<file path="config.mk">
export PLATFORM = asap7
export DESIGN_NAME = request_conditioner
export DESIGN_NICKNAME = d
export VERILOG_FILES = /design/src/rtl/traffic_pkg.sv /design/src/rtl/request_conditioner_debounce_cell.sv /design/src/rtl/request_conditioner.sv
export SDC_FILE = /design/constraint.sdc
export NUM_CORES = 1
export LEC_CHECK = 0
export BUFFER_PORTS_ARGS = -buffer_cell BUFx2_ASAP7_75t_R
export CORE_MARGIN = 1
export CORE_UTILIZATION = 54
export CORNER = BC
export CTS_BUF_LIST = BUFx4_ASAP7_75t_R BUFx8_ASAP7_75t_R
export DETAILED_ROUTE_END_ITERATION = 8
export PLACE_DENSITY = 0.82
export RECOVER_POWER = 25
export SETUP_SLACK_MARGIN = 15.0
export SLEW_MARGIN = 15
export SYNTH_ARGS = -nofsm -noshare
export SYNTH_HDL_FRONTEND = slang
export SYNTH_SLANG_ARGS = --single-unit
</file>
<file path="constraint.sdc">
# times in ps, capacitances in fF
create_clock -name CLK -period 210 [get_ports CLK]
set_input_delay 10.5 -clock CLK [delete_from_list [all_inputs] [get_ports CLK]]
set_output_delay 10.5 -clock CLK [all_outputs]
set_load 1 [all_outputs]
</file>
<file path="src/rtl/traffic_pkg.sv">
// Shared constants for the intersection controller: channel map, 10 kHz clock
// and default request-conditioner timing.
package traffic_pkg;

    localparam int CH_SENS_TH = 0;
    localparam int CH_SENS_NN = 1;
    localparam int CH_SENS_NS = 2;
    localparam int CH_BTN_NN  = 3;
    localparam int CH_BTN_NS  = 4;
    localparam int CH_BTN_TH  = 5;

    localparam int CLK_HZ = 10000;

    localparam int NUM_CH_DEF         = CH_BTN_TH + 1;
    localparam int DEBOUNCE_TICKS_DEF = 200;
    localparam int WAIT_W_DEF         = 17;
    localparam int MAX_WAIT_DEF       = 60000;
    // Quarter-second half period gives a 2 Hz lamp blink.
    localparam int BLINK_TICKS_DEF    = CLK_HZ / 4;

endpackage

</file>
<file path="src/rtl/request_conditioner_debounce_cell.sv">
// One input bit: 2-flop synchroniser followed by a debounce counter that accepts
// a new level only after it has differed from the stable level for DEBOUNCE_TICKS cycles.
module debounce_cell
    import traffic_pkg::*;
#(
    parameter int DEBOUNCE_TICKS = DEBOUNCE_TICKS_DEF
) (
    input  logic i_clk,
    input  logic i_rst_n,
    input  logic i_raw,
    output logic o_lvl
);

    localparam int CNT_W = $clog2(DEBOUNCE_TICKS + 1);
    localparam logic [CNT_W-1:0] CNT_LAST = CNT_W'(DEBOUNCE_TICKS - 1);

    logic             r_sync1;
    logic             r_sync2;
    logic             r_lvl;
    logic [CNT_W-1:0] r_cnt;

    always_ff @(posedge i_clk or negedge i_rst_n) begin
        if (!i_rst_n) begin
            r_sync1 <= 1'b0;
            r_sync2 <= 1'b0;
            r_lvl   <= 1'b0;
            r_cnt   <= '0;
        end else begin
            r_sync1 <= i_raw;
            r_sync2 <= r_sync1;
            // Any return to the stable level restarts the qualification window.
            if (r_sync2 == r_lvl) begin
                r_cnt <= '0;
            end else if (r_cnt == CNT_LAST) begin
                r_cnt <= '0;
                r_lvl <= ~r_lvl;
            end else begin
                r_cnt <= r_cnt + 1'b1;
            end
        end
    end

    assign o_lvl = r_lvl;

endmodule

</file>
<file path="src/rtl/request_conditioner.sv">
// Request conditioner: per-channel debounce, request latch with ms wait aging and
// urgency flag, and pushbutton wait lamps. Define REQ_BLINK_EN to blink waiting lamps.
module request_conditioner
    import traffic_pkg::*;
#(
    parameter int NUM_CH         = NUM_CH_DEF,
    parameter int DEBOUNCE_TICKS = DEBOUNCE_TICKS_DEF,
    parameter int WAIT_W         = WAIT_W_DEF,
    parameter int MAX_WAIT       = MAX_WAIT_DEF,
    parameter int BLINK_TICKS    = BLINK_TICKS_DEF
) (
    input  logic                     CLK,
    input  logic                     reset,
    input  logic                     en,
    input  logic [NUM_CH-1:0]        raw_in,
    input  logic                     tick_ms,
    input  logic [NUM_CH-1:0]        serve,
    output logic [NUM_CH-1:0]        lvl,
    output logic [NUM_CH-1:0]        req,
    output logic [NUM_CH-1:0]        urgent,
    output logic [NUM_CH*WAIT_W-1:0] wait_ms,
    output logic [NUM_CH-1:0]        lamp_wait
);

    localparam logic [WAIT_W-1:0] WAIT_LIMIT = WAIT_W'(MAX_WAIT);
    localparam logic [WAIT_W-1:0] WAIT_SAT   = '1;

    logic [NUM_CH-1:0] w_lvl;
    logic [NUM_CH-1:0] w_rise;
    logic [NUM_CH-1:0] w_clr;
    logic [NUM_CH-1:0] r_lvl_d;
    logic [NUM_CH-1:0] r_req;
    logic [NUM_CH-1:0] r_urgent;
    logic [WAIT_W-1:0] r_wait [NUM_CH];

    for (genvar g = 0; g < NUM_CH; g++) begin : g_ch
        debounce_cell #(
            .DEBOUNCE_TICKS(DEBOUNCE_TICKS)
        ) u_debounce (
            .i_clk   (CLK),
            .i_rst_n (reset),
            .i_raw   (raw_in[g]),
            .o_lvl   (w_lvl[g])
        );

        assign wait_ms[g*WAIT_W +: WAIT_W] = r_wait[g];
    end

    // Rises seen while disabled are dropped, not remembered for later.
    assign w_rise = w_lvl & ~r_lvl_d & {NUM_CH{en}};
    assign w_clr  = serve & r_req;

    always_ff @(posedge CLK or negedge reset) begin
        if (!reset) begin
            r_lvl_d  <= '0;
            r_req    <= '0;
            r_urgent <= '0;
            for (int i = 0; i < NUM_CH; i++) begin
                r_wait[i] <= '0;
            end
        end else begin
            r_lvl_d <= w_lvl;
            for (int i = 0; i < NUM_CH; i++) begin
                // A fresh press beats a simultaneous serve: the request restarts its wait.
                if (w_rise[i]) begin
                    r_req[i]    <= 1'b1;
                    r_wait[i]   <= '0;
                    r_urgent[i] <= 1'b0;
                end else if (w_clr[i]) begin
                    r_req[i]    <= 1'b0;
                    r_wait[i]   <= '0;
                    r_urgent[i] <= 1'b0;
                end else begin
                    r_urgent[i] <= r_req[i] && (r_wait[i] >= WAIT_LIMIT);
                    if (tick_ms && en && r_req[i] && (r_wait[i] != WAIT_SAT)) begin
                        r_wait[i] <= r_wait[i] + 1'b1;
                    end
                end
            end
        end
    end

`ifdef REQ_BLINK_EN
    localparam int BLK_W = $clog2(BLINK_TICKS + 1);
    localparam logic [BLK_W-1:0] BLINK_LAST = BLK_W'(BLINK_TICKS - 1);

    logic [BLK_W-1:0] r_blink_cnt;
    logic             r_phase;

    // Idle blinker parks lit so a new request shows immediately.
    always_ff @(posedge CLK or negedge reset) begin
        if (!reset) begin
            r_blink_cnt <= '0;
            r_phase     <= 1'b0;
        end else if (r_req == '0) begin
            r_blink_cnt <= '0;
            r_phase     <= 1'b1;
        end else if (r_blink_cnt == BLINK_LAST) begin
            r_blink_cnt <= '0;
            r_phase     <= ~r_phase;
        end else begin
            r_blink_cnt <= r_blink_cnt + 1'b1;
        end
    end

    assign lamp_wait = (r_req & {NUM_CH{r_phase}}) | r_urgent;
`else
    assign lamp_wait = r_req;
`endif

    assign lvl    = w_lvl;
    assign req    = r_req;
    assign urgent = r_urgent;

endmodule
</file>
Word level (Yosys, flattened, before mapping) --
Cells that the tools add are included.
Storage, ports and cells: logic and storage cells 181, register bits after elaboration 186
Cells by class: add/subtract/negate cells 12, reduce and logical (&&, ||, !) cells 37, equal/unequal tests 18, muxes and demuxes 54, bitwise operators 16, $lt $le $gt $ge 6
Operator list (count):
- 17-bit two-way mux | 18
- 17-bit by 1-bit adder with 17-bit output, second input constant | 6
- 17-bit by 16-bit greater-or-equal comparator with 1-bit output, second input constant | 6
- 17-bit inequality test, second input constant | 6
- 8-bit two-way mux | 12
- 8-bit by 1-bit adder with 8-bit output, second input constant | 6
- 8-bit equality test, second input constant | 6
- 1-bit two-way mux | 24
- 1-bit logical AND | 19
- 6-bit bitwise AND | 3
- 3-bit nonzero test | 6
- 1-bit NOT | 12
- 2-bit AND reduction | 6
- 2-bit nonzero test | 6
- 1-bit equality test | 6
- 6-bit NOT | 1

Longest topological paths before layout --
Gate-level depths: netlist of the first run.
depth after elaboration 6, mapped depth 7, depth with buffers taken out 5

Hierarchy --
A second synthesis of the first run with hierarchy kept.
Second synthesis, totals: cell total of the unflattened synthesis 988, area total of the unflattened synthesis 143.584 um^2
By module, submodules not included:
- request_conditioner | cells an instance 706, instances 1, seq. area each 45.490 um^2, area an instance 98.532 um^2
- debounce_cell | cells an instance 47, instances 6, seq. area each 4.170 um^2, area an instance 7.509 um^2

Worst setup path after synthesis of the first run --
Ideal clock, no wire load.
path type flip-flop to flip-flop, start register r_wait (netlist bit wait_ms[51]), end register r_wait (netlist bit wait_ms[66]), library setup time 15.1 ps, data required time 194.9 ps, cell stages (with the launch flop) 6, arrival 215.0 ps, clock period less this slack 230.1 ps, path slack -20.1 ps, cells stage by stage DFFASRHQNx1 OR5x2 OR5x1 OR4x1 OR5x1 AOI21x1
On the way: word-level cells in the longest chain between the ends 4
RTL lines:
- start: declaration | RTL line request_conditioner.sv:34 | logic [WAIT_W-1:0] r_wait [NUM_CH];
- start signal: indexed assignment | RTL line request_conditioner.sv:76 | r_wait[i] <= r_wait[i] + 1'b1;
- 17-bit by 1-bit adder with 17-bit output | RTL line request_conditioner.sv:76
- 17-bit two-way mux | RTL line request_conditioner.sv:75 | if (tick_ms && en && r_req[i] && (r_wait[i] != WAIT_SAT)) begin
- 17-bit two-way mux | RTL line request_conditioner.sv:69 | end else if (w_clr[i]) begin
- 17-bit two-way mux | RTL line request_conditioner.sv:65 | if (w_rise[i]) begin
Parallel ways exist; a longest one is shown, timed or not. The select of a mux whose other input is x is not followed. A chain may end at the register's enable or synchronous reset.

Final worst setup path of the first run --
start register r_wait (netlist bit wait_ms[52]), end register r_wait (netlist bit wait_ms[66])
Same word-level chain as after synthesis.

==> impl_metrics.tcl, run 1 <==
set metrics [dict create \
    io_pins 142 \
    cp-end-kind "flip-flop" \
    clk_path_buf_depth 2 \
    fin_setup_tns_ps 0 \
    wl_per_cell_um 1.77 \
    wl_mm 2.86 \
    finalHoldViolCount 0 \
    cellInternalPower_mw 1.53 \
    vdd_drop_max_uv 5990 \
    place_area_um2 171 \
    yosysSeqAreaShare 0.505 \
    routabilityCongestion 0.572 \
    worst-slew-pin-transition_ps 153 \
    final_util 0.721 \
    switchingPower_uw 690 \
    seq_power_share 0.450 \
    antenna_cells 0 \
    status "complete, no violations" \
    fmax_mhz 4830 \
    synth_area_um2 140 \
    synthToLayoutAreaGrowth_pct 32.0 \
    grt_pass1_vias 9976 \
    m3_length_mm 1.48 \
    clk_pin_slew_worst_paths_ps 18 \
    first_iter_violations 230 \
    die_area_um2 327 \
    die_h_um 18.1 \
    maxSlewHeadroom 0.522 \
    dp_hpwl_mm 2.13 \
    ys_types 34 \
    grt.total_usage 0.107 \
    period_needed_ps 207 \
    synth-seq-cells 186 \
    finClkSkew_ps 6.22 \
    required_ps 258 \
    crit_arrival_ps 256 \
    worstSetupStartpointType "flip-flop" \
    rows 59 \
    ys.flop_type "DFFASRHQNx1" \
    synth_warnings 1 \
    setup_viol 0 \
    reg2reg_slack_ps 3 \
    leakage_nw 109 \
    chipWidth_um 18.1 \
    antenna_left 0 \
    pre_cts_ws_ps -0.815 \
    stdcell_area_um2 184 \
    cts_max_level 4 \
    clock_latency_ps 61 \
    hold_class "primary input to flip-flop" \
    drive_gt1_frac 0.396 \
    grt_overflow 0 \
    path_class "flip-flop to flip-flop" \
    setup_slack_ps 2.75 \
    power_frac_clock 0.408 \
    final_max_slew_viol_count 0 \
    wl_m4_um 357 \
    grt_pass1_wl_mm 4.64 \
    wl_m2_um 948 \
    cts_tree "done" \
    cts_buffers 17 \
    syn_inst 949 \
    vias_per_cell 6.66 \
    final_nets 1505 \
    rsz0062_at_grt "true" \
    p_sw_frac 0.311 \
    maxCapViolations 0 \
    cts-root-buf "BUFx4" \
    drt_pre_antenna_iters 4 \
    grt_max_degree 46 \
    clock_sinks 186 \
    comb_power_share 0.142 \
    dr_total_vias 10777 \
    finalCritPeriodShare 0.987 \
    synthArstFlopShare 1.00 \
    core_um2 255 \
    remaining_drc_errors 0 \
    p_per_area_mw_per_mm2 12100 \
    cp_max_fo 4 \
    start_util 0.546 \
    synth.avg_cell_area_um2 0.147 \
    io_buffers 141 \
]
-- final timing paths --
path | endpoint | startpoint | cells after the start
max | wait_ms[66] | wait_ms[52] | 5
min | wait_ms[55] | serve[3] | 4
max reg2reg | wait_ms[66] | wait_ms[52] | 5
min reg2reg | g_ch[2].u_debounce.r_sync2 | g_ch[2].u_debounce.r_sync1 | 1
max in group asynchronous | wait_ms[53] | reset | 5
min in group asynchronous | wait_ms[90] | reset | 5
-- flip-flops by register name, summed over array words and instances, names as in the netlist --
register	cells
wait_ms	102
g_ch.u_debounce.r_cnt	48
g_ch.u_debounce.o_lvl	6
g_ch.u_debounce.r_sync1	6
g_ch.u_debounce.r_sync2	6
lamp_wait	6
r_lvl_d	6
urgent	6
-- per-stage QoR --
step,std cells,power [mW],hold slack [ps]
floorplan,1134,1.19,-6.40
global placement,1492,1.30,11.6
detailed placement,1492,1.31,11.6
CTS,1606,2.23,0.862
global route,1619,2.28,1.26
finish,1619,2.22,3.05
-- Yosys cell counts, types with 24 or more instances --
cell,number,share of area
BUFx2,32,0.017
OR2x2,26,0.016
NAND2x1,65,0.041
DFFASRHQNx1,186,0.51
AND3x1,83,0.052
AO21x1,32,0.020
OAI21x1,44,0.037
OR3x1,54,0.034
XNOR2x2,24,0.028
INVx1,149,0.047
AND2x2,51,0.032
OA21x2,27,0.020
OR4x1,48,0.035
-- power by group through the flow --
stage | sequential (mW) | combinational (mW) | clock [mW]
final | 0.999 | 0.314 | 0.907
after global routing | 1.00 | 0.331 | 0.949
after CTS | 1.00 | 0.309 | 0.916
after detailed placement | 1.02 | 0.283 | 0
after global placement | 1.02 | 0.280 | 0
after floorplan | 1.04 | 0.148 | 0
-- kinds of logic after synthesis --
| group | count (synthesis) | synth area share |
|---|---|---|
| XOR/XNOR | 42 | 0.0483 |
| AO/OA/AOI/OAI | 153 | 0.122 |
| other | 1 | 0.000313 |
| buffers and inverters | 183 | 0.0649 |
| flip-flops | 186 | 0.505 |
| AND/OR/NAND/NOR | 384 | 0.259 |
-- critical path: stages, from the launching register on --
cell and delay, ps:
DFFASRHQNx1 44, OR5x2 47, OR5x1 32, OR4x1 29, OR5x1 32, AOI21x1 11
-- routing by layer --
layer	GRT usage	part of all wire
M6	0	0
M2	0.246	0.33
M5	0.0247	0.027
M4	0.0306	0.12
M7	0	0
M3	0.222	0.52
-- layout by cell type, fill, tap and decap left out, drive strengths merged, types with 32 or more instances in the layout --
cell type and instances:
AND2 51, AND3 84, AO21 32, BUF 388
DFFASRHQN 186, INV 158, NAND2 65, OAI21 44
OR3 56, OR4 50, TIEHI 186
-- timing repair --
action | 4_1_cts | 5_1_grt
hold buffers | 60 | 0
hold endpoints to repair | 150 | 0
setup endpoints to repair | 47 | 56
gates resized for setup | 7 | 14
pin swaps | 31 | 37
setup buffers | 23 | 13
-- layout make-up --
type                       count  area, um^2
timing repair buffer         370        29.6
clock inverter                13        1.94
tap                          118        3.44
clock buffer                  18        3.00
inverter                     149        6.52
sequential                   186        70.5
multi-input combinational    579        61.1
fill                        1241        71.3
tie                          186        8.14
Note: power is estimated with default switching activity, not from simulation.
==> inputs of run 2 (changes only) <==
--- a/config.mk
+++ b/config.mk
@@ -5,16 +5,17 @@
 export SDC_FILE = /design/constraint.sdc
 export NUM_CORES = 1
 export LEC_CHECK = 0
+export ABC_AREA = 1
 export BUFFER_PORTS_ARGS = -buffer_cell BUFx2_ASAP7_75t_R
 export CORE_MARGIN = 1
-export CORE_UTILIZATION = 54
+export CORE_UTILIZATION = 55
 export CORNER = BC
 export CTS_BUF_LIST = BUFx4_ASAP7_75t_R BUFx8_ASAP7_75t_R
 export DETAILED_ROUTE_END_ITERATION = 8
 export PLACE_DENSITY = 0.82
 export RECOVER_POWER = 25
 export SETUP_SLACK_MARGIN = 15.0
-export SLEW_MARGIN = 15
+export SLEW_MARGIN = 20
 export SYNTH_ARGS = -nofsm -noshare
 export SYNTH_HDL_FRONTEND = slang
 export SYNTH_SLANG_ARGS = --single-unit
==> run 2 against run 1 <==
- sequential share of layout area fell by 5.4 points
- die area rose by 17%
- clock skew rose by 0.091 ps
- clock power rose by 9.4%
- final cell count rose by 20%
- final area rose by 17%
- maximum frequency rose by 5.2%
- area after synthesis rose by 22%
- sequential power fell by 13%
- hold slack improved by 0.58 ps
==> impl_metrics.tcl, run 2 <==
set metrics [dict create \
    vias_per_cell 6.50 \
    synth_xor_area_frac 0.0339 \
    drive_gt1_frac 0.298 \
    cp-end-kind "flip-flop" \
    synth_comb_area_leader "simple AND/OR/NAND/NOR gates" \
    cts-root-buf "BUFx4" \
    synth_area_leaders "DFFASRHQNx1, NOR2x1, NAND2x1, OAI21x1, INVx1" \
    netlist_top_cells_count "INVx1, DFFASRHQNx1, NOR2x1" \
    layout_common_cells "INVx1, BUFx2, DFFASRHQNx1, TIEHIx1, NOR2x1" \
    synth-seq-cells 186 \
    largest_reg_flops 102 \
    hold_class "primary input to flip-flop" \
    synth_area_um2 170 \
    rows 64 \
    chipWidth_um 19.6 \
    clock_sinks 186 \
    critPathSlowestCell "DFFASRHQNx1" \
    synth_compound_area_frac 0.163 \
    yosys.area_share.simple 0.311 \
    clock_latency_ps 63 \
    cts_tree "done" \
    leakage_nw 127 \
    final_common_cell "INVx1" \
    period_needed_ps 197 \
    crit_top_cell "NAND2x1" \
    syn_inst 1277 \
    grt_pass1_wl_mm 5.43 \
    maxCapViolations 0 \
    p_per_area_mw_per_mm2 9550 \
    grt_max_degree 42 \
    synthToLayoutAreaGrowth_pct 26.1 \
    wl_mm 3.35 \
    io_pins 142 \
    final_nets 1816 \
    multiInputGateArea_um2 87.2 \
    vdd_drop_max_uv 5760 \
    fillers 1438 \
    synth_warnings 1 \
    finalCritPeriodShare 0.939 \
    routabilityCongestion 0.569 \
    cp_max_fo 4 \
    ys.flop_type "DFFASRHQNx1" \
    core_um2 303 \
    cts_max_level 4 \
    slowest_delay_ps 50 \
    dp_cells 1783 \
    antenna_cells 0 \
    final_max_slew_viol_count 0 \
    required_ps 259 \
    crit_arrival_ps 246 \
    rsz0062_at_grt "true" \
    worst-slew-pin-transition_ps 154 \
    yosysTopAreaCell "DFFASRHQNx1" \
    synthArstFlopShare 1.00 \
    drt_pre_antenna_iters 4 \
    io_buffers 141 \
    remaining_drc_errors 0 \
    grt_overflow 0 \
    clk_pin_slew_worst_paths_ps 17 \
    fin_setup_tns_ps 0 \
    antenna_left 0 \
    dp_hpwl_mm 2.46 \
    fmax_mhz 5070 \
    wl_per_cell_um 1.72 \
    power_mw 2.05 \
    crit_family "simple AND/OR/NAND/NOR gates" \
    die_area_um2 384 \
    cts_buffers 17 \
    synth_most_common_cell "INVx1" \
    start_util 0.561 \
    path_class "flip-flop to flip-flop" \
    first_iter_violations 192 \
    grt_pass1_vias 11748 \
    synth.avg_cell_area_um2 0.133 \
    clk_path_buf_depth 2 \
    finClkSkew_ps 6.31 \
    dr_total_vias 12611 \
    yosysSeqAreaShare 0.414 \
    crit_chain "NOR2x1 > NAND2x1 > NOR2x1 > NAND2x1 > OAI21x1 > NAND2x1 > BUFx3 > NAND2x1 > NAND2x1" \
    synthAdderAreaFrac 0 \
    cp.buffers_inverters 1 \
    grt.total_usage 0.106 \
    finalHoldViolCount 0 \
    synth_top_area_frac 0.414 \
    ys_types 30 \
    setup_viol 0 \
    seq_area_um2 70.5 \
    die_h_um 19.6 \
    stdcell_count 1941 \
    maxSlewHeadroom 0.519 \
    worstSetupStartpointType "flip-flop" \
    status "complete, no violations" \
]
## run 2: cell types whose count changed in the layout (fill, tap and decap cells not counted), moves of 27 or more
cell     previous run  this run
OR3x1              51         4
NOR2x1              7       179
NAND3x1             0        56
AOI21x1            22        53
NAND2x1            65       165
INVx1             149       213
AO21x1             29        56
AND3x1             83        52
OR4x1              43        10
OAI21x1            44        98
## run 2: what timing repair did
action,in CTS,in global routing
cloned,1,2
pin swaps,10,39
setup endpoints to repair,73,73
hold buffers,49,0
hold endpoints to repair,88,0
setup buffers,35,39
resized for setup,9,25
## run 2: logic make-up after synthesis
| kind of cell | Yosys count |
|---|---|
| and+or+nand+nor | 538 |
| xor gates and xnor gates | 36 |
| AOI/OAI and AO/OA | 256 |
| DFF | 186 |
| other | 1 |
| buffers and inverters | 260 |
## run 2: tightest hold or removal path: cells and delay by family
family | cells | cell delay [ps]
buf+inv | 4 | 47
compound gates | 2 | 18
## run 2: per-stage QoR
step / hold slack (ps) / setup slack [ps] / cell area, um^2 / util
global placement: 11.6 / 8.08 / 197 / 0.651
detailed placement: 11.6 / 3.52 / 197 / 0.651
finish: 3.64 / 12.9 / 215 / 0.708
floorplan: -6.40 / 9.88 / 179 / -
global route: 1.46 / 6.21 / 215 / 0.708
CTS: 0.799 / 12.2 / 211 / 0.694
## run 2: path summary, 6_finish.rpt
path / startpoint / to / slack (ps) / depth (start not counted)
max: wait_ms[28] / wait_ms[28] / 13 / 9
min: serve[4] / wait_ms[79] / 4 / 6
max reg2reg: wait_ms[28] / wait_ms[28] / 13 / 9
min reg2reg: g_ch[3].u_debounce.r_sync1 / g_ch[3].u_debounce.r_sync2 / 26 / 1
max in group asynchronous: reset / wait_ms[93] / 130 / 5
min in group asynchronous: reset / wait_ms[60] / 13 / 5
## run 2: layer usage
| layer | GRT usage | vias up | wire, um |
|---|---|---|---|
| M7 | 0 | - | 0 |
| M6 | 0 | 0 | 0 |
| M5 | 0.0213 | 0 | 74 |
| M4 | 0.0253 | 105 | 325 |
| M3 | 0.230 | 708 | 1770 |
| M2 | 0.239 | 6944 | 1180 |
| M1 | - | 4854 | - |
## run 2: area by class of cell
class / instances / share of cell area
tap: 128 / 0.0174
clock inverter: 14 / 0.0129
multi-input combinational: 830 / 0.406
sequential: 186 / 0.328
tie: 186 / 0.0379
timing repair buffer: 357 / 0.137
clock buffer: 18 / 0.0143
inverter: 222 / 0.0462
## run 2: where the power goes
group          total, mW  switching, mW  internal (mW)
registers          0.873         0.0176          0.855
clock network      0.992          0.557          0.435
logic              0.186          0.119         0.0668
total               2.05          0.694           1.36
==> inputs of run 3 (changes only) <==
--- a/config.mk
+++ b/config.mk
@@ -5,17 +5,16 @@
 export SDC_FILE = /design/constraint.sdc
 export NUM_CORES = 1
 export LEC_CHECK = 0
-export ABC_AREA = 1
 export BUFFER_PORTS_ARGS = -buffer_cell BUFx2_ASAP7_75t_R
 export CORE_MARGIN = 1
 export CORE_UTILIZATION = 55
 export CORNER = BC
 export CTS_BUF_LIST = BUFx4_ASAP7_75t_R BUFx8_ASAP7_75t_R
 export DETAILED_ROUTE_END_ITERATION = 8
-export PLACE_DENSITY = 0.82
+export PLACE_DENSITY = 0.8
 export RECOVER_POWER = 25
 export SETUP_SLACK_MARGIN = 15.0
-export SLEW_MARGIN = 20
+export SLEW_MARGIN = 0
 export SYNTH_ARGS = -nofsm -noshare
 export SYNTH_HDL_FRONTEND = slang
 export SYNTH_SLANG_ARGS = --single-unit
==> constraint.sdc (replaced) <==
# times in ps, capacitances in fF
create_clock -name CLK -period 190 [get_ports CLK]
set_input_delay 9.5 -clock CLK [delete_from_list [all_inputs] [get_ports CLK]]
set_output_delay 9.5 -clock CLK [all_outputs]
set_load 1 [all_outputs]
==> run 3 against run 2 <==
- the run now ends with negative setup slack unresolved
- register-to-register slack worse by 31 ps
- non-clock buffer count is 99 higher
- maximum frequency is 5.2% lower
- sequential power is 26% higher
- clock skew is 0.64 ps lower
- critical path depth is 4 lower
- critical path type unchanged
==> impl_metrics.tcl, run 3 (synthesis gave the netlist of run 1 again) <==
set metrics [dict create \
    drive_gt1_frac 0.432 \
    antenna_left 0 \
    synthToLayoutAreaGrowth_pct 38.2 \
    grt_max_degree 46 \
    maxCapViolations 0 \
    cts_tree "done" \
    worst-slew-pin-transition_ps 169 \
    final_util 0.776 \
    clk_path_buf_depth 2 \
    maxSlewHeadroom 0.471 \
    dp_hpwl_mm 2.20 \
    wl_per_cell_um 1.79 \
    final_common_cell "BUFx3" \
    core_um2 249 \
    remaining_drc_errors 0 \
    dr_total_vias 11222 \
    cp_max_fo 4 \
    crit_arrival_ps 253 \
    die_area_um2 322 \
    path_class "flip-flop to flip-flop" \
    failed_checks "negative setup slack" \
    drt_pre_antenna_iters 4 \
    grt_pass1_wl_mm 4.83 \
    status "finished, violations left" \
    wl_mm 3.05 \
    crit_family "simple AND/OR/NAND/NOR gates" \
    critPathSlowestCell "DFFASRHQNx1" \
    routabilityCongestion 0.577 \
    cts_buffers 17 \
    grt_overflow 0 \
    cp-end-kind "flip-flop" \
    first_iter_violations 218 \
    largest_reg_flops 102 \
    clock_latency_ps 61 \
    setup_slack_ps -17.8 \
    power_mw 2.57 \
    cp.buffers_inverters 0 \
    worstSetupStartpointType "flip-flop" \
    fmax_mhz 4810 \
    leakage_nw 122 \
    clock_sinks 186 \
    grt_pass1_vias 10313 \
    finClkSkew_ps 5.67 \
    required_ps 236 \
    stdcell_area_um2 193 \
    p_per_area_mw_per_mm2 13300 \
    die_h_um 17.9 \
    final_max_slew_viol_count 0 \
    grt.total_usage 0.113 \
    stdcell_count 1705 \
    clk_pin_slew_worst_paths_ps 16 \
    rows 58 \
    dp_cells 1551 \
    crit_chain "OR5x1 > OR4x1 > OR4x2 > XNOR2x2 > AND2x2" \
    finalHoldViolCount 0 \
    holdWs_ps 3.79 \
    io_buffers 141 \
    vias_per_cell 6.58 \
    chipWidth_um 17.9 \
    place_area_um2 177 \
    pre_cts_ws_ps -19.3 \
    setup_viol 54 \
    finalCritPeriodShare 1.09 \
    cts_max_level 4 \
    fin_setup_tns_ps -360 \
    antenna_cells 0 \
    layout_common_cells "BUFx3, BUFx2, DFFASRHQNx1, TIEHIx1, INVx1" \
    final_nets 1592 \
    slowest_delay_ps 44 \
    start_util 0.561 \
    rsz0062_at_grt "true" \
    vdd_drop_max_uv 6120 \
    cts-root-buf "BUFx4" \
    hold_class "primary input to flip-flop" \
    io_pins 142 \
    period_needed_ps 208 \
]
run 3: cell count changes in the layout (fill, tap and decap cells not counted), moves of 31 or more:
cell and delta:
OR4x1 +34, OR3x1 +44, NAND2x1 -101, AOI21x1 -31
NAND3x1 -56, AND3x1 +31, BUFx3 +94, NOR2x1 -172
INVx1 -66, OAI21x1 -54
run 3: path summary, 6_finish.rpt:
path                                            startpoint                    endpoint  slack (ps)  cells past startpoint
worst max-delay path                            wait_ms[1]                 wait_ms[10]         -18                      5
worst max register to register                  wait_ms[1]                 wait_ms[10]         -18                      5
max in group asynchronous                            reset                 wait_ms[36]         114                      5
min in group asynchronous                            reset  g_ch[0].u_debounce.r_sync2          15                      5
worst min register to register  g_ch[4].u_debounce.r_sync1  g_ch[4].u_debounce.r_sync2          31                      1
worst min-delay path                              serve[4]                 wait_ms[80]           4                      5
run 3: metal layers:
layer	vias to the layer above	global-route usage	routed length (um)	share of wire
M1	4254	-	-	-
M2	6149	0.252	1000	0.33
M3	707	0.243	1630	0.53
M4	110	0.0328	336	0.11
M5	2	0.0237	74	0.024
M6	0	0	5	0.0016
M7	-	0	0	0
run 3: power by group:
| part | internal [mW] | switching, mW |
|---|---|---|
| clock | 0.540 | 0.556 |
| sequential | 1.08 | 0.0237 |
| combinational | 0.180 | 0.193 |
| total | 1.80 | 0.772 |
run 3: cell type report:
type	count	area (um^2)
Inverter	149	6.55
Multi-Input combinational cell	580	61.4
Clock buffer	22	3.70
Tie cell	186	8.14
Timing Repair Buffer	456	37.9
Clock inverter	10	1.40
Tap cell	116	3.38
Sequential cell	186	70.5
Fill cell	1158	55.7
run 3: timing repair:
| action | in CTS | in global routing |
|---|---|---|
| pin swaps | 77 | 55 |
| endpoints found under the setup margin | 112 | 123 |
| resized for setup | 21 | 8 |
| endpoints found under the hold margin | 153 | 0 |
| gates cloned | 1 | 0 |
| hold buffers | 60 | 0 |
| setup buffers | 39 | 22 |
run 3: worst min-delay path: stages:
cell and delay (ps):
BUFx2 10, BUFx2 11, BUFx2 14, AOI21x1 16, AND3x1 15
